### config.mk
export PLATFORM = ihp-sg13g2
export DESIGN_NAME = mem_1r1w_arbiter
export DESIGN_NICKNAME = d
export VERILOG_FILES = /design/src/rtl/mem_1r1w_arb_pkg.sv /design/src/rtl/rr_arbiter.sv /design/src/rtl/mem_1r1w_arbiter.sv
export SDC_FILE = /design/constraint.sdc
export NUM_CORES = 1
export LEC_CHECK = 0
export BUFFER_PORTS_ARGS = -buffer_cell sg13g2_buf_2
export CAP_MARGIN = 5
export CORE_UTILIZATION = 41
export DETAILED_ROUTE_END_ITERATION = 12
export GPL_ROUTABILITY_DRIVEN = 0
export GPL_TIMING_DRIVEN = 0
export PLACE_DENSITY = 0.86
export SLEW_MARGIN = 20
export SYNTH_ARGS = -nofsm -noshare
export SYNTH_HDL_FRONTEND = slang
export SYNTH_SLANG_ARGS = --single-unit
### constraint.sdc
create_clock -name clock -period 1.9 [get_ports clock]
set_input_delay 0.19 -clock clock [delete_from_list [all_inputs] [get_ports clock]]
set_output_delay 0.19 -clock clock [all_outputs]
set_load 0.05 [all_outputs]
### src/rtl/mem_1r1w_arb_pkg.sv
// Shared definitions for the 1R1W memory arbiter.
// Default geometry, FSM states and the round-robin pick function.
package mem_1r1w_arb_pkg;

  localparam int DEF_DEPTH  = 32;
  localparam int DEF_WIDTH  = 64;
  localparam int DEF_ADDR_W = 5;
  localparam int DEF_NREQ   = 2;
  localparam int DEF_ID_W   = 1;

  // Widest requester count the pick function handles.
  localparam int MAX_REQ = 16;
  localparam int PTR_W   = 4;

  typedef enum logic {
    INIT,
    RUN
  } state_e;

  // One-hot grant: first valid index at or after ptr, modulo n.
  function automatic logic [MAX_REQ-1:0] rr_pick(
    input logic [MAX_REQ-1:0] valid,
    input logic [PTR_W-1:0]   ptr,
    input logic [PTR_W:0]     n
  );
    logic [MAX_REQ-1:0] g;
    logic [PTR_W:0]     idx;
    logic               found;
    g     = '0;
    found = 1'b0;
    for (int k = 0; k < MAX_REQ; k++) begin
      idx = {1'b0, ptr} + (PTR_W+1)'(k);
      if (idx >= n) idx = idx - n;
      if (((PTR_W+1)'(k) < n) && !found
          && valid[idx[PTR_W-1:0]]) begin
        g[idx[PTR_W-1:0]] = 1'b1;
        found             = 1'b1;
      end
    end
    return g;
  endfunction

endpackage

### src/rtl/rr_arbiter.sv
// Round-robin arbiter for one memory port.
// Grant is combinational from valid and ptr; next_ptr follows the grant.
module rr_arbiter
  import mem_1r1w_arb_pkg::*;
#(
  parameter int NREQ = DEF_NREQ,
  parameter int ID_W = DEF_ID_W
) (
  input  logic [NREQ-1:0] valid_i,
  input  logic [ID_W-1:0] ptr_i,
  output logic [NREQ-1:0] grant_o,
  output logic [ID_W-1:0] gnt_id_o,
  output logic            any_o,
  output logic [ID_W-1:0] next_ptr_o
);

  logic [MAX_REQ-1:0] pick;
  logic [PTR_W:0]     id;
  logic [PTR_W:0]     nxt;

  assign pick = rr_pick(MAX_REQ'(valid_i),
                        PTR_W'(ptr_i),
                        (PTR_W+1)'(NREQ));

  // Encode the one-hot pick into an index.
  always_comb begin
    id = '0;
    for (int i = 0; i < MAX_REQ; i++) begin
      if (pick[i]) id = (PTR_W+1)'(i);
    end
  end

  assign any_o    = |pick;
  assign grant_o  = NREQ'(pick);
  assign gnt_id_o = ID_W'(id);

  assign nxt = (id == (PTR_W+1)'(NREQ-1))
             ? '0 : id + 1'b1;

  assign next_ptr_o = any_o ? ID_W'(nxt) : ptr_i;

endmodule

### src/rtl/mem_1r1w_arbiter.sv
// Shares one 1R1W SRAM between NREQ readers and NREQ writers.
// Optional zero-fill after reset: define MEM_ARB_INIT_EN.
module mem_1r1w_arbiter
  import mem_1r1w_arb_pkg::*;
#(
  parameter int DEPTH  = DEF_DEPTH,
  parameter int WIDTH  = DEF_WIDTH,
  parameter int ADDR_W = DEF_ADDR_W,
  parameter int NREQ   = DEF_NREQ,
  parameter int ID_W   = DEF_ID_W
) (
  input  logic                   clock,
  input  logic                   reset,
  input  logic [NREQ-1:0]        rd_req_valid,
  output logic [NREQ-1:0]        rd_req_ready,
  input  logic [NREQ*ADDR_W-1:0] rd_req_addr,
  input  logic [NREQ-1:0]        wr_req_valid,
  output logic [NREQ-1:0]        wr_req_ready,
  input  logic [NREQ*ADDR_W-1:0] wr_req_addr,
  input  logic [NREQ*WIDTH-1:0]  wr_req_data,
  output logic                   rd_resp_valid,
  output logic [ID_W-1:0]        rd_resp_id,
  output logic [WIDTH-1:0]       rd_resp_data,
  output logic                   init_done,
  output logic [ADDR_W-1:0]      mem_R0_addr,
  output logic                   mem_R0_en,
  input  logic [WIDTH-1:0]       mem_R0_data,
  output logic [ADDR_W-1:0]      mem_W0_addr,
  output logic                   mem_W0_en,
  output logic [WIDTH-1:0]       mem_W0_data
);

  if (DEPTH > (1 << ADDR_W)) begin : g_bad_cfg
    $error("DEPTH exceeds address range");
  end

  state_e              state_q;
  logic                run;
  logic                init_wr;
  logic [ADDR_W-1:0]   init_addr;

  logic [NREQ-1:0]     rd_gnt;
  logic [NREQ-1:0]     wr_gnt;
  logic                rd_any;
  logic                wr_any;
  logic [ID_W-1:0]     rd_id;
  logic [ID_W-1:0]     wr_id;
  logic [ID_W-1:0]     rd_ptr_q;
  logic [ID_W-1:0]     rd_ptr_d;
  logic [ID_W-1:0]     wr_ptr_q;
  logic [ID_W-1:0]     wr_ptr_d;

  logic [ADDR_W-1:0]   rd_addr;
  logic [ADDR_W-1:0]   wr_addr;
  logic [WIDTH-1:0]    wr_data;
  logic                collide;

  logic                resp_valid_q;
  logic [ID_W-1:0]     resp_id_q;
  logic                coll_q;
  logic [WIDTH-1:0]    byp_q;

`ifdef MEM_ARB_INIT_EN
  logic [ADDR_W-1:0]   cnt_q;

  // Zero-fill sweep, one address per cycle, then RUN forever.
  always_ff @(posedge clock or posedge reset) begin
    if (reset) begin
      state_q <= INIT;
      cnt_q   <= '0;
    end else begin
      case (state_q)
        INIT: begin
          cnt_q <= cnt_q + 1'b1;
          if (cnt_q == ADDR_W'(DEPTH-1)) state_q <= RUN;
        end
        default: ;
      endcase
    end
  end

  assign init_wr   = (state_q == INIT) & ~reset;
  assign init_addr = cnt_q;
`else
  assign state_q   = RUN;
  assign init_wr   = 1'b0;
  assign init_addr = '0;
`endif

  assign run       = (state_q == RUN) & ~reset;
  assign init_done = run;

  rr_arbiter #(
    .NREQ (NREQ),
    .ID_W (ID_W)
  ) u_rd_arb (
    .valid_i    (rd_req_valid & {NREQ{run}}),
    .ptr_i      (rd_ptr_q),
    .grant_o    (rd_gnt),
    .gnt_id_o   (rd_id),
    .any_o      (rd_any),
    .next_ptr_o (rd_ptr_d)
  );

  rr_arbiter #(
    .NREQ (NREQ),
    .ID_W (ID_W)
  ) u_wr_arb (
    .valid_i    (wr_req_valid & {NREQ{run}}),
    .ptr_i      (wr_ptr_q),
    .grant_o    (wr_gnt),
    .gnt_id_o   (wr_id),
    .any_o      (wr_any),
    .next_ptr_o (wr_ptr_d)
  );

  // Route the granted requester's fields to the memory ports.
  always_comb begin
    rd_addr = '0;
    wr_addr = '0;
    wr_data = '0;
    for (int i = 0; i < NREQ; i++) begin
      if (rd_any && rd_id == ID_W'(i))
        rd_addr = rd_req_addr[i*ADDR_W +: ADDR_W];
      if (wr_any && wr_id == ID_W'(i)) begin
        wr_addr = wr_req_addr[i*ADDR_W +: ADDR_W];
        wr_data = wr_req_data[i*WIDTH +: WIDTH];
      end
    end
  end

  assign collide = rd_any & wr_any & (rd_addr == wr_addr);

  // Round-robin pointers advance past each grant.
  always_ff @(posedge clock or posedge reset) begin
    if (reset) begin
      rd_ptr_q <= '0;
      wr_ptr_q <= '0;
    end else begin
      rd_ptr_q <= rd_ptr_d;
      wr_ptr_q <= wr_ptr_d;
    end
  end

  // Track the in-flight read and capture write data on collision.
  always_ff @(posedge clock or posedge reset) begin
    if (reset) begin
      resp_valid_q <= 1'b0;
      resp_id_q    <= '0;
      coll_q       <= 1'b0;
      byp_q        <= '0;
    end else begin
      resp_valid_q <= rd_any;
      coll_q       <= collide;
      if (rd_any) resp_id_q <= rd_id;
      if (collide) byp_q <= wr_data;
    end
  end

  assign rd_req_ready = rd_gnt;
  assign wr_req_ready = wr_gnt;

  assign mem_R0_en   = rd_any;
  assign mem_R0_addr = rd_addr;

  assign mem_W0_en   = wr_any | init_wr;
  assign mem_W0_addr = init_wr ? init_addr : wr_addr;
  assign mem_W0_data = init_wr ? '0 : wr_data;

  assign rd_resp_valid = resp_valid_q;
  assign rd_resp_id    = resp_id_q;
  assign rd_resp_data  = !resp_valid_q ? '0
                       : coll_q ? byp_q : mem_R0_data;

endmodule

[Yosys cells after proc, flatten, opt, wreduce, memory -nomap -nowiden]
Index checks and enable logic that the tools add are counted.
Storage, ports and cells
  flip-flop bits (word level): 69
  latch bits: 0
  bits in writable memories: 0
  ROM bits: 0
  bits of input ports: 218
  output and inout port bits: 147
  word-level logic and storage cells: 118
  memories: 0
Cells by class
  add/sub/neg operators: 8
  $mul: 0
  divide/modulo/power cells: 0
  magnitude comparators: 12
  equal/unequal tests: 3
  shifts and indexed selects: 0
  mux-type cells: 66
  bitwise operators: 9
  reductions and logical operators: 14
Operator list (count)
  $mux W64: 4
  $mux W4: 20
  $mux W16: 4
  $or A16 B16 Y16: 2
  $reduce_or A16 Y1: 2
  $mux W3: 8
  $lt A4 B5 Y1 const B: 4
  $mux W5: 4
  $bmux W1 S4: 4
  $demux W1 S4: 4
  $ge A4 B1 Y1 const B: 4
  $mux W1: 14
  $ge A5 B2 Y1 const B: 2
  $logic_and A1 B1 Y1: 10
  $eq A4 B1 Y1 const B: 2
  $mux W2: 4
  $sub A4 B2 Y4 const B: 2
  $sub A1 B2 Y3 const B: 2
  $eq A5 B5 Y1: 1
  $add A1 B1 Y2 const B: 2
  $and A2 B2 Y2: 2
  $ge A1 B2 Y1 const B: 2
  $not A1 Y1: 3
  $add A1 B1 Y1 const B: 2
  other kinds (2): 4

[Longest topological paths before layout]
Gate-level depths: netlist of run 1.
  depth in word-level cells: 30
  gate-level depth with buffers: 10
  depth with buffers taken out: 6

[By module]
A second synthesis of run 1 with hierarchy kept.
Second synthesis, totals
  cells, all modules: 574
  area, all modules: 9344.2 sq um
Modules (own cells, without submodules)
  mem_1r1w_arbiter: instances 1, cells an instance 558, area an instance 9217.2 sq um, sequential area each 3380.2 sq um
  rr_arbiter: instances 2, cells an instance 8, area an instance 63.5 sq um, sequential area each 0.0 sq um

[Worst setup path after synthesis of run 1]
No wires, ideal clock.
  kind: in2reg
  start: input port reset
  end: register byp_q[0]
  library setup time: 0.121 ns
  data arrival time: 2.100 ns
  required time: 1.779 ns
  slack: -0.321 ns
  stages on the path: 8
  path buffers: 4
  cell sequence: buf_2 inv_2 nand3_1 buf_1 buf_1 buf_1 o21ai_1 mux2_1
On the way
  elaborated cells on any way between the ends: 70
  classes of those cells: eq/ne: 1; mux: 50; bitwise: 9; reduce/logical: 10
RTL lines
  start: declaration: RTL line mem_1r1w_arbiter.sv:13  | input logic reset,
  $not A1 Y1 (*): RTL line mem_1r1w_arbiter.sv:90  | assign run = (state_q == RUN) & ~reset;
  named net init_done: RTL line mem_1r1w_arbiter.sv:24  | output logic init_done,
  $and A2 B2 Y2 (*): RTL line mem_1r1w_arbiter.sv:109  | .valid_i (wr_req_valid & {NREQ{run}}),
  $bmux W1 S4: RTL line mem_1r1w_arb_pkg.sv:35  | && valid[idx[PTR_W-1:0]]) begin
  $mux W1 (implied by the code): RTL line mem_1r1w_arb_pkg.sv:35
  $mux W1: RTL line mem_1r1w_arb_pkg.sv:34  | if (((PTR_W+1)'(k) < n) && !found
  $logic_not A1 Y1: RTL line mem_1r1w_arb_pkg.sv:34
  $logic_and A1 B1 Y1: RTL line mem_1r1w_arb_pkg.sv:35
  [... 2 more ...]
  $mux W2 (2 in a row): RTL line rr_arbiter.sv:29  | if (pick[i]) id = (PTR_W+1)'(i);
  $mux W3 (4 in a row): RTL line rr_arbiter.sv:29
  $mux W4 (8 in a row): RTL line rr_arbiter.sv:29
  $not A1 Y1: RTL line mem_1r1w_arbiter.sv:125  | if (wr_any && wr_id == ID_W'(i)) begin
  $logic_and A1 B1 Y1: RTL line mem_1r1w_arbiter.sv:125
  $mux W64: RTL line mem_1r1w_arbiter.sv:125
  $mux W64 (*): RTL line mem_1r1w_arbiter.sv:125
  named net mem_W0_data[0]: RTL line mem_1r1w_arbiter.sv:30  | output logic [WIDTH-1:0] mem_W0_data
  end signal: assignment: RTL line mem_1r1w_arbiter.sv:156  | if (collide) byp_q <= wr_data;
  end: declaration: RTL line mem_1r1w_arbiter.sv:61  | logic [WIDTH-1:0] byp_q;
The timed path passes the listed nets; every way through them passes the cells marked *. The select of a mux whose other input is x is not followed.
A chain may end at the register's enable or synchronous reset.

[Worst setup path after layout of run 1]
  start: input port reset
  end: output port mem_W0_data[29]
On the way
  word-level cells in the longest chain between the ends: 27
  elaborated cells on any way between the ends: 33
  classes of those cells: mux: 24; bitwise: 4; reduce/logical: 5
RTL lines (RTL line)
  $not A1 Y1 (*): mem_1r1w_arbiter.sv:90
  $and A2 B2 Y2 (*): mem_1r1w_arbiter.sv:109
  $bmux W1 S4: mem_1r1w_arb_pkg.sv:35
  $mux W1 (implied by the code): mem_1r1w_arb_pkg.sv:35
  $mux W1: mem_1r1w_arb_pkg.sv:34
  $logic_not A1 Y1: mem_1r1w_arb_pkg.sv:34
  $logic_and A1 B1 Y1: mem_1r1w_arb_pkg.sv:35
  $mux W16 (*): mem_1r1w_arb_pkg.sv:34
  $mux W1: rr_arbiter.sv:29
  $mux W2 (2 in a row): rr_arbiter.sv:29
  $mux W3 (4 in a row): rr_arbiter.sv:29
  $mux W4 (8 in a row): rr_arbiter.sv:29
  $not A1 Y1: mem_1r1w_arbiter.sv:125
  $logic_and A1 B1 Y1: mem_1r1w_arbiter.sv:125
  $mux W64: mem_1r1w_arbiter.sv:125
  $mux W64 (*): mem_1r1w_arbiter.sv:125
  end: declaration: mem_1r1w_arbiter.sv:30
Every way passes the cells marked *; elsewhere a longest branch is shown, timed or not. The select of a mux whose other input is x is not followed.

==> summary by stage, run 1 <==
Layout
After the flow finishes, the layout carries non-filler instances totaling between 1000 and 1500. The number of antenna diodes in the final layout is 0. The library cell used most frequently in the layout, excluding fill and tap cells, is buf_2.

The post-synthesis to final-layout area growth is 54.9%. Measured on the finished design, the core utilization comes to approximately two thirds. In the layout the commonest cells are 354 x buf_2, 128 x mux2_1, 79 x inv_1, 75 x buf_1, 72 x and2_1.

The net count of the finished layout is 1230. The post-route netlist has a little over two fifths of its cells at a drive strength greater than 1.

Route
The starting DRC count in detailed routing is 312. The average routed wire per standard cell is 30.3 um. Detailed routing inserted a total of 5527 vias. The number of design rule violations left after detail routing is 0. The detailed-routed wire length on Metal4 is about 970 um. The count of TritonRoute iterations in the first routing pass is 5. The topmost layer with routed signal wires is Metal4.

The detailed router put a total of 16.5 mm of wire on Metal2. Detailed routing placed a total of 13.4 mm of wire on Metal3. After detailed routing, the number of vias per cell comes to around 5.4.

The count of antenna-violating nets left after detailed routing is 0. Summed over all layers, the routed wires come to approximately 31 mm.

GRT
The number of global-route vias before repair is 5606. The first global-routing pass estimated 43.7 mm of wire. In the global route stage, overall resource usage came out at about an eighth. The sum of overflow across all layers after global routing is 0.

The pin count of the biggest net entering global routing is 17. The number of antenna violations at the first check in global routing is 0.

Place
The detailed placement HPWL is around 25 mm. Before CTS, the worst setup slack after placement is -0.946 ns. The number of cells after detailed placement is 967. The total of buffers placed on input and output ports is 359.

Synth
The register bit count reported by yosys is approximately 70. For this run, the leading register cell type out of synthesis is dfrbpq_1. After synthesis, flip-flops and latches occupy 37.9% of the total area. After synthesis the cells add up to a little under 9000 um2.

The average cell area after synthesis is 15.9 um2. The number of nets produced by synthesis is around 800. For this run, the number of Yosys warnings is 1. After synthesis, the netlist uses 25 different library cells. The number of cells produced by synthesis is 560.

Die
The floorplan die height is 183 um. The initial cell density of the core is between 40% and 50%. During tapcell insertion the tool placed 0 well taps. The area of the core is about 21000 um2.

The number of standard-cell rows in the floorplan is 38. The area of the die is about 33000 um2. The I/O pin count is 365. The die extent in x is 183 um.

Timing
The relative slew slack is 90.1%. On the final layout, the worst hold slack is 0.153 ns. On the final layout, the worst clock skew is 0.00253 ns. The worst path needs 1.80 ns of the cycle, external delays included. The final setup slack of the worst path is 0.101 ns. The number of hold violations in the final report was 0. The worst-margin pin slew is 0.249 ns.

The max-fanout violation count was 1. The total setup violations reported at the end of the flow is 0. The summed negative setup slack over all endpoints is 0 ns. The max-slew violation count is 0. The part of the cycle the worst path needs is 94.7%. Static timing analysis puts the maximum clock frequency at 0.556 GHz.

Clocking
The TritonCTS clock tree is done. The clock passes through at most 2 buffers. The count of hold-fix buffers inserted at cts is 0.

After clock tree synthesis, the clock-pin slew on the worst setup and hold paths is 0.03 ns. CTS placed an instance of buf_8 at the clock tree root. The number of CTS-inserted buffers is 17.

The CTS sink count is 69. The clock network latency to the later pin of the worst-skew pair is 0.29 ns. CTS built an H-tree with a depth of 4.

Hold path
The path class of the lowest-slack min-delay path is input port to flip-flop.

Worst setup path
The capturing element of the worst setup path is mem_W0_data[29]. The library cell contributing the largest single delay on the critical path is buf_4. Across all register-to-register paths, the minimum setup slack is around 0.17 ns. The critical register-to-register path endpoint is byp_q[50].

Counting cells, the worst reg-to-reg path comes to 12. The critical path goes through buf_2 > inv_4 > buf_8 > buf_4 > and3_1 > buf_1 > buf_4 > buf_8 > buf_1 > buf_8 > nand2_1 > o21ai_1 > buf_4. Along the worst path, the maximum fanout reaches 8. The start point of the critical path is reset. The nature of the critical path startpoint is an input port.

The startpoint-to-endpoint class of the critical path is input port to output pin. The arrival time of the worst setup path is 1.61 ns. At the worst endpoint, the required time is ~1.7 ns. On the worst path, the slowest cell contributes a delay of approximately 0.18 ns. The startpoint identified for the worst register-to-register timing path is wr_ptr_q.

The critical path endpoint category is an output pin.

Outcome
The flow ran to the end, but the final reports show violations. The final reports fail on fanout limit.

Pwr
The largest vdd supply drop is between 6 and 7 mV. The static leakage is about 580 nW. The power per unit of standard cell area is 412 nW/um2.

Flow run
Max-cap violations in this run came to 0.
-- cell usage after synthesis, types with 2 or more instances --
cell / number / share of area [%]
mux2_1: 128 / 26
and2_1: 72 / 7.3
dfrbpq_1: 69 / 38
inv_1: 68 / 4.1
o21ai_1: 66 / 6.7
nand2_1: 64 / 5.2
buf_1: 30 / 2.4
nand3_1: 13 / 1.3
a21oi_1: 8 / 0.81
buf_16: 6 / 3.0
a22oi_1: 4 / 0.49
buf_8: 4 / 1.1
nor2_1: 4 / 0.33
a21o_1: 3 / 0.43
and3_1: 3 / 0.43
buf_2: 3 / 0.30
xnor2_1: 3 / 0.49
buf_4: 2 / 0.33
nand2_2: 2 / 0.24
nand2b_2: 2 / 0.33
or3_1: 2 / 0.28
-- layer usage --
metal   GRT usage (%)  up-vias
Metal1              -     2802
Metal2           29.5     2596
Metal4         0.0808        0
Metal3           18.8      129
Metal5              0        -
-- repair_timing --
action | CTS | global route
endpoints found under the setup margin | 176 | 118
gates resized for setup | 35 | 36
setup buffers | 4 | 23
pin swaps | 5 | 22
-- stage by stage --
| step | cell area, um2 | power (W) |
|---|---|---|
| 2_1_floorplan | 8930 | 0.00338 |
| 3_3_place_gp | 12200 | 0.00377 |
| 3_5_place_dp | 12500 | 0.00384 |
| 4_1_cts | 13500 | 0.00568 |
| 5_1_grt | 13800 | 0.00589 |
| 6_report | 13800 | 0.00570 |
-- sequential cells by signal, indices dropped and copies added, names as in the netlist --
signal / cells
byp_q: 64
rd_resp_id: 1
rd_resp_valid: 1
wr_ptr_q: 1
rd_ptr_q: 1
coll_q: 1
-- cell type report --
cell class,instances,area [um2]
inverters,69,381
multi-input cells,377,4530
flip-flops and latches,69,3380
clock inverters,11,59.9
fillers,1040,7260
repair buffers,433,4080
clock buffers,17,749
plain buffers,45,651
-- report_power, final --
part           switching (W)  total (W)  internal, W
Sequential          0.000130    0.00260      0.00247
Combinational       0.000699    0.00129     0.000594
Clock               0.000532    0.00181      0.00127
-- worst max-delay path, delay by kind of cell --
kind,cells,cell delay [ns]
compound gates,1,0.09
simple gates,2,0.19
buf+inv,10,1.14
-- logic make-up (layout without fill, tap and decap cells) --
group,after synthesis,count (layout),synth area share (%)
DFF,69,69,37.9
xor gates and xnor gates,3,3,0.488
muxes,128,128,26.0
buffers and inverters,114,575,11.4
and+or+nand+nor,164,164,15.7
AOI/OAI and AO/OA,82,82,8.59
-- worst min-delay path by stage --
stage	cells after the start	start	endpoint	slack (ns)
after floorplan	1	byp_q[41]	byp_q[41]	0.30
after global placement	1	rd_resp_id	rd_resp_id	0.30
after detailed placement	1	rd_resp_id	rd_resp_id	0.31
after CTS	3	rd_req_valid[1]	rd_resp_id	0.14
after global routing	3	rd_req_valid[0]	rd_ptr_q	0.14
final	3	rd_req_valid[0]	rd_ptr_q	0.15
(Power assumes the default switching activity.)
==> run 2, diff against run 1 <==
Settings changed: BUFFER_PORTS_ARGS -buffer_cell sg13g2_buf_2 to -buffer_cell sg13g2_buf_4.
==> summary by stage, run 2 (synthesis results as in run 1) <==
Pwr
The switching share of power is 23.3% (-0.55 points). The clock share of power is 31.1% (-0.6 points). The share of total power in sequential cells is 44.1% (-1.5 points). The largest vdd supply drop came to 5.48 mV (-21%). The static leakage is 514 nW (-11%). The cell internal power dissipation was 0.00449 W (+3.6%). The logic gate share of total power is 24.8% (+2.1 points). The net load switching power is 0.00137 W (+0.48%). The power per unit of standard cell area came to 376 nW/um2 (-8.8%).

Layout
The top cell types in the final layout, fill and taps aside, are 366 x buf_4, 128 x mux2_1, 79 x inv_1, 75 x buf_1, 72 x and2_1. The share of post-route cells with drive strength above 1 was 41.5% (-0.090 points). The fraction of the core area covered by cells at the end of the flow was 73.9% (+8.3 points). The number of fill cells is 944 (-9.2%). The final antenna diode count is 0 (unchanged). The most common cell after layout, fill and taps aside is buf_4. The net count reported at finish was 1225 (-0.41%). The number of flip-flops in the largest register is 64 (unchanged). More flip-flops sit in one register than any other, and that register is byp_q. The post-synthesis to final-layout area growth is 74.6%.

Route
The via density per instance is 5.20 (-3.9%). The routed length on Metal3 is 13.9 mm (+3.6%). The count of TritonRoute iterations in the first routing pass is 4 (-1). The average routed wire per standard cell is 30.9 um (+2.0%). The Metal2 wire length is 17.0 mm (+2.9%). The number of design rule violations left after detail routing was 0 (unchanged).

The count of antenna-violating nets left after detailed routing is 0 (unchanged). The starting DRC count in detailed routing is 279 (-11%). The sum of routed wire length over all layers is 31.4 mm (+1.5%). The detailed-routed wire length on Metal4 is 472 um (-51%). The total number of vias is 5288 (-4.3%).

Timing
Setup repair after global routing left no endpoint under its margin. The time the final worst path needs with I/O delays and setup is 1.80 ns (+0.00561 ns). The relative slew slack is 89.1% (-0.93 points).

The max-slew violation count was 0 (unchanged). The worst-margin pin slew is 0.272 ns (+0.0234 ns). The final setup slack of the worst path is 0.0951 ns (-0.00561 ns). The total setup violations reported at the end of the flow was 0 (unchanged). The max-fanout violation count is 1 (unchanged). The worst setup skew after layout is 0.00701 ns (+0.00449 ns). The number of hold violations in the final report is 0 (unchanged). The timing-limited maximum frequency is 0.554 GHz (-0.31%). The part of the cycle the worst path needs is 95.0% (+0.30 points).

Worst setup path
The data required time at the worst endpoint was 1.71 ns (about the same). The stage delay of the slowest cell on the critical path is 0.19 ns (about the same). The library cell contributing the largest single delay on the critical path is buf_4. In this run the worst setup path begins at reset. The critical path endpoint category is an output pin. In this run the worst setup path terminates at mem_W0_data[49].

The critical path in this run is classified as input port to output pin. In this run the critical register-to-register path is captured at byp_q[62]. The number of cells on the worst reg-to-reg path is 12 (unchanged). The arrival time of the worst setup path came to 1.61 ns (about the same). The most numerous cell type found on the critical path is buf_2. The signal on the critical path passes through buf_2 > inv_4 > buf_8 > buf_2 > and3_1 > buf_1 > buf_2 > buf_8 > buf_2 > buf_4 > nand2_1 > o21ai_1 > buf_4. The setup slack of the worst register-to-register path was 0.16 ns (about the same). The worst setup path is launched from an input port.

In this run the critical register-to-register path is launched from wr_ptr_q. The largest fanout on the critical path was 8 (unchanged).

Die
The area of the die is 33300 um2 (unchanged). The initial cell density of the core is 42.3% (unchanged). The number of standard-cell rows in the floorplan is 38 (unchanged).

The inserted tap cell count is 0 (unchanged). The die extent in x is 183 um (unchanged). The floorplan die height was 183 um (unchanged). The I/O pin count came to 365 (unchanged).

The area of the core is 21100 um2 (unchanged).

Hold path
The path class of the lowest-slack min-delay path is input port to flip-flop.

GRT
The pin count of the biggest net entering global routing was 17 (unchanged). The number of global-route vias before repair is 5566 (-0.71%). The wire length of the first global-routing pass is 44.8 mm (+2.4%).

The sum of overflow across all layers after global routing came to 0 (unchanged). The number of antenna violations at the first check in global routing came to 0 (unchanged). The total routing usage reported by global routing is 12.2% (+0.39 points).

Clocking
The H-tree depth was 4 (unchanged). The clock network latency to the later pin of the worst-skew pair was 0.29 ns (about the same). The clock transition time at the flip-flop clock pins of the worst setup and hold paths is 0.03 ns (about the same).

The cell chosen for the clock root is buf_8. The maximum count of clock buffers along a single path was 2 (unchanged). The number of CTS-inserted buffers is 17 (unchanged). The CTS sink count is 69 (unchanged).

The TritonCTS clock tree is done.

Place
The setup slack at placement is -0.855 ns (+0.0902 ns). The total of buffers placed on input and output ports is 359 (unchanged). The detailed placement HPWL was 26.4 mm (+4.7%).

Outcome
The checks that failed: fanout limit. The flow ran to the end, but the final reports show violations.

Flow run
The number of maximum-capacitance constraint violations came to 0 (unchanged).
## run 2: layout make-up
| class | count | area, um2 | area share (%) |
|---|---|---|---|
| Sequential cell | 69 | 3380 | 21.7 |
| Inverter | 69 | 381 | 2.44 |
| Multi-Input combinational cell | 377 | 4540 | 29.1 |
| Buffer | 44 | 637 | 4.08 |
| Timing Repair Buffer | 429 | 5840 | 37.5 |
| Clock buffer | 17 | 749 | 4.81 |
| Clock inverter | 11 | 59.9 | 0.384 |
## run 2: how the worst min path moves through the flow
stage                    startpoint    endpoint  slack, ns  cells past startpoint
floorplan                 byp_q[41]   byp_q[41]       0.30                      1
global placement         rd_resp_id  rd_resp_id       0.30                      1
detailed placement        byp_q[57]   byp_q[57]       0.31                      1
CTS                 rd_req_valid[1]  rd_resp_id       0.15                      3
global route        rd_req_valid[1]  rd_resp_id       0.17                      3
finish              rd_req_valid[1]  rd_resp_id       0.16                      3
## run 2: repair_timing
item	in CTS	in global routing
endpoints found under the hold margin	0	0
hold buffers	0	0
setup buffers	6	16
resized for setup	22	17
pin swaps	9	15
endpoints found under the setup margin	137	88
## run 2: metrics by stage
step / cell area [um2] / instances / power, W / setup TNS [ns] / hold WS (ns)
final: 15600 / 1016 / 0.00586 / 0 / 0.161
after global routing: 15600 / 1016 / 0.00605 / 0 / 0.169
after CTS: 15400 / 1001 / 0.00587 / 0 / 0.150
after detailed placement: 14500 / 968 / 0.00402 / -69.98 / 0.309
after global placement: 14100 / 919 / 0.00396 / -2.73 / 0.304
after floorplan: 8930 / 560 / 0.00338 / 0 / 0.299
## run 2: critical path, delay by kind of cell
| family | cells | cell delay (ns) |
|---|---|---|
| AOI/OAI and AO/OA | 1 | 0.09 |
| buffers and inverters | 10 | 1.13 |
| and+or+nand+nor | 2 | 0.20 |
## run 2: per-layer routing
| layer | part of all wire (%) | vias up | global-route usage (%) |
|---|---|---|---|
| Metal1 | - | 2789 | - |
| Metal2 | 54 | 2410 | 30.6 |
| Metal3 | 44 | 89 | 19.4 |
| Metal4 | 1.5 | 0 | 0 |
| Metal5 | 0 | - | 0 |
## run 2: power groups by stage
stage	clock (W)	combinational (W)	sequential, W
after floorplan	0	0.000810	0.00257
after global placement	0	0.00137	0.00260
after detailed placement	0	0.00142	0.00260
after CTS	0.00184	0.00144	0.00259
after global routing	0.00190	0.00154	0.00261
final	0.00182	0.00145	0.00259
==> run 3, diff against run 2 <==
Settings changed: PLACE_DENSITY 0.86 to 0.79, RECOVER_POWER from default to 25.
==> summary by stage, run 3 (synthesis results as in run 1) <==
Hold path
The path class of the lowest-slack min-delay path is input port to flip-flop.

Place
The detailed placement HPWL is 26.4 mm (about the same). The total of buffers placed on input and output ports is 359 (unchanged). The setup slack at placement came to -0.745 ns (+0.110 ns).

Route
The count of antenna-violating nets left after detailed routing was 0 (unchanged). The via density per instance is 5.29 (+1.7%). The Metal2 wire length is 15.8 mm (-7.3%).

The sum of routed wire length over all layers is 30.4 mm (-3.1%). The total number of vias is 5352 (+1.2%). The routed length on Metal3 was 13.5 mm (-2.6%). The count of TritonRoute iterations in the first routing pass is 4 (unchanged).

The detailed-routed wire length on Metal4 is 1.12 mm (+140%). The starting DRC count in detailed routing was 277 (-0.72%). The number of design rule violations left after detail routing was 0 (unchanged). The average routed wire per standard cell is 30.1 um (-2.6%).

Die
The initial cell density of the core is 42.3% (unchanged). The I/O pin count was 365 (unchanged). The die extent in x is 183 um (unchanged).

The number of standard-cell rows in the floorplan is 38 (unchanged). The area of the core is 21100 um2 (unchanged). The floorplan die height came to 183 um (unchanged). The inserted tap cell count is 0 (unchanged). The area of the die is 33300 um2 (unchanged).

Timing
The timing-limited maximum frequency is 0.556 GHz (+0.39%). The final setup slack of the worst path is 0.102 ns (+0.00695 ns). The worst setup skew after layout was 0.00287 ns (-0.00414 ns). The max-slew violation count was 0 (unchanged). The max-fanout violation count is 1 (unchanged). The summed negative setup slack over all endpoints is 0 ns (unchanged). The tightest hold margin is 0.152 ns (-0.00923 ns). The worst-margin pin slew was 0.247 ns (-0.0250 ns). The total setup violations reported at the end of the flow is 0 (unchanged). The number of hold violations in the final report is 0 (unchanged). The part of the cycle the worst path needs is 94.6% (-0.37 points). The relative slew slack is 90.1% (+1.0 points). The time the final worst path needs with I/O delays and setup was 1.80 ns (-0.00695 ns).

Worst setup path
The worst setup path is launched from a flip-flop. The stage delay of the slowest cell on the critical path came to 0.20 ns (about the same). The startpoint-to-endpoint class of the critical path is flip-flop to output pin. The worst setup path is captured at an output pin.

The arrival time of the worst setup path came to 1.61 ns (about the same). The largest fanout on the critical path came to 8 (unchanged). The library cell contributing the largest single delay on the critical path is dfrbpq_1. The data required time at the worst endpoint was 1.71 ns (about the same).

Walking the worst path, the cells encountered are nand2b_2 > nand3_1 > buf_2 > buf_4 > buf_1 > buf_2 > o21ai_1 > buf_4.

GRT
The number of antenna violations at the first check in global routing was 0 (unchanged). The number of global-route vias before repair is 5595 (+0.52%). The wire length of the first global-routing pass was 44.2 mm (-1.4%). The total routing usage reported by global routing is 12.0% (-0.19 points). The pin count of the biggest net entering global routing is 17 (unchanged). The sum of overflow across all layers after global routing was 0 (unchanged).

Clocking
CTS placed an instance of buf_8 at the clock tree root. The maximum count of clock buffers along a single path is 2 (unchanged). The TritonCTS clock tree is done. The H-tree depth is 4 (unchanged). The number of CTS-inserted buffers is 17 (unchanged). The clock transition time at the flip-flop clock pins of the worst setup and hold paths is 0.03 ns (about the same).

The CTS sink count is 69 (unchanged). The clock network latency to the later pin of the worst-skew pair is 0.29 ns (about the same).

Layout
In the layout the commonest cells are 366 x buf_4, 128 x mux2_1, 79 x inv_1, 74 x buf_1, 72 x and2_1. The number of flip-flops in the largest register is 64 (unchanged). The number of fill cells came to 924 (-2.1%). The multi-input gate area in the final layout is 4540 um2 (-0.12%).

The net count reported at finish is 1220 (-0.41%). The share of post-route cells with drive strength above 1 is 41.2% (-0.29 points). The most flop-heavy register is byp_q.

The most common cell after layout, fill and taps aside is buf_4. The post-synthesis to final-layout area growth is 73.9%. The final antenna diode count came to 0 (unchanged). The footprint of the flip-flops and latches is 3380 um2 (unchanged).

Pwr
The static leakage was 522 nW (+1.5%). The power per unit of standard cell area is 376 nW/um2 (about the same). The largest vdd supply drop is 7.94 mV (+45%). The total power after layout was 0.00583 W (-0.42%).

Outcome
The flow ran to the end, but the final reports show violations. The final reports fail on fanout limit.

Flow run
The number of maximum-capacitance constraint violations is 0 (unchanged).
==> run 3: cell type report <==
class                           instances  area share [%]
Buffer                                 44            4.14
Clock inverter                         11           0.386
Inverter                               69            2.45
Multi-Input combinational cell        377            29.2
Timing Repair Buffer                  424            37.2
Sequential cell                        69            21.8
Clock buffer                           17            4.82
==> run 3: power by group <==
group	internal, W	switching, W	total, W
Combinational	0.000744	0.000696	0.00144
Clock	0.00127	0.000532	0.00181
Sequential	0.00247	0.000119	0.00259
==> run 3: critical path: cells and delay by family, from the launching register on <==
kind	cells	cell delay, ns
buffers and inverters	5	0.72
AO/OA/AOI/OAI	1	0.18
AND/OR/NAND/NOR	2	0.21
flip-flops	1	0.20
==> run 3: through the flow <==
stage               area (um2)  utilization [%]  std cells
floorplan                 8930                -        560
global placement         14100             67.0        919
detailed placement       14500             68.7        967
CTS                      15400             73.1       1000
global route             15500             73.6       1011
finish                   15500             73.6       1011
==> run 3: what timing repair did <==
| item | 4_1_cts | 5_1_grt |
|---|---|---|
| hold buffers | 0 | 0 |
| gates cloned | 0 | 0 |
| pin swaps | 7 | 11 |
| endpoints found under the setup margin | 121 | 131 |
| resized for setup | 28 | 10 |
| setup buffers | 6 | 12 |
==> run 3: final timing paths <==
check / from / end / slack (ns) / cells past startpoint
max: wr_ptr_q / mem_W0_data[39] / 0.10 / 8
min: rd_req_valid[0] / rd_ptr_q / 0.15 / 3
max reg2reg: rd_ptr_q / byp_q[63] / 0.14 / 11
min reg2reg: byp_q[50] / byp_q[50] / 0.32 / 1
max in group asynchronous: reset / byp_q[1] / 0.89 / 5
min in group asynchronous: reset / coll_q / 0.17 / 2
==> run 3: layer usage <==
layer / track usage (%) / share of wire, %
Metal2: 29.8 / 52
Metal3: 19.0 / 44
Metal4: 0.404 / 3.7
Metal5: 0 / 0
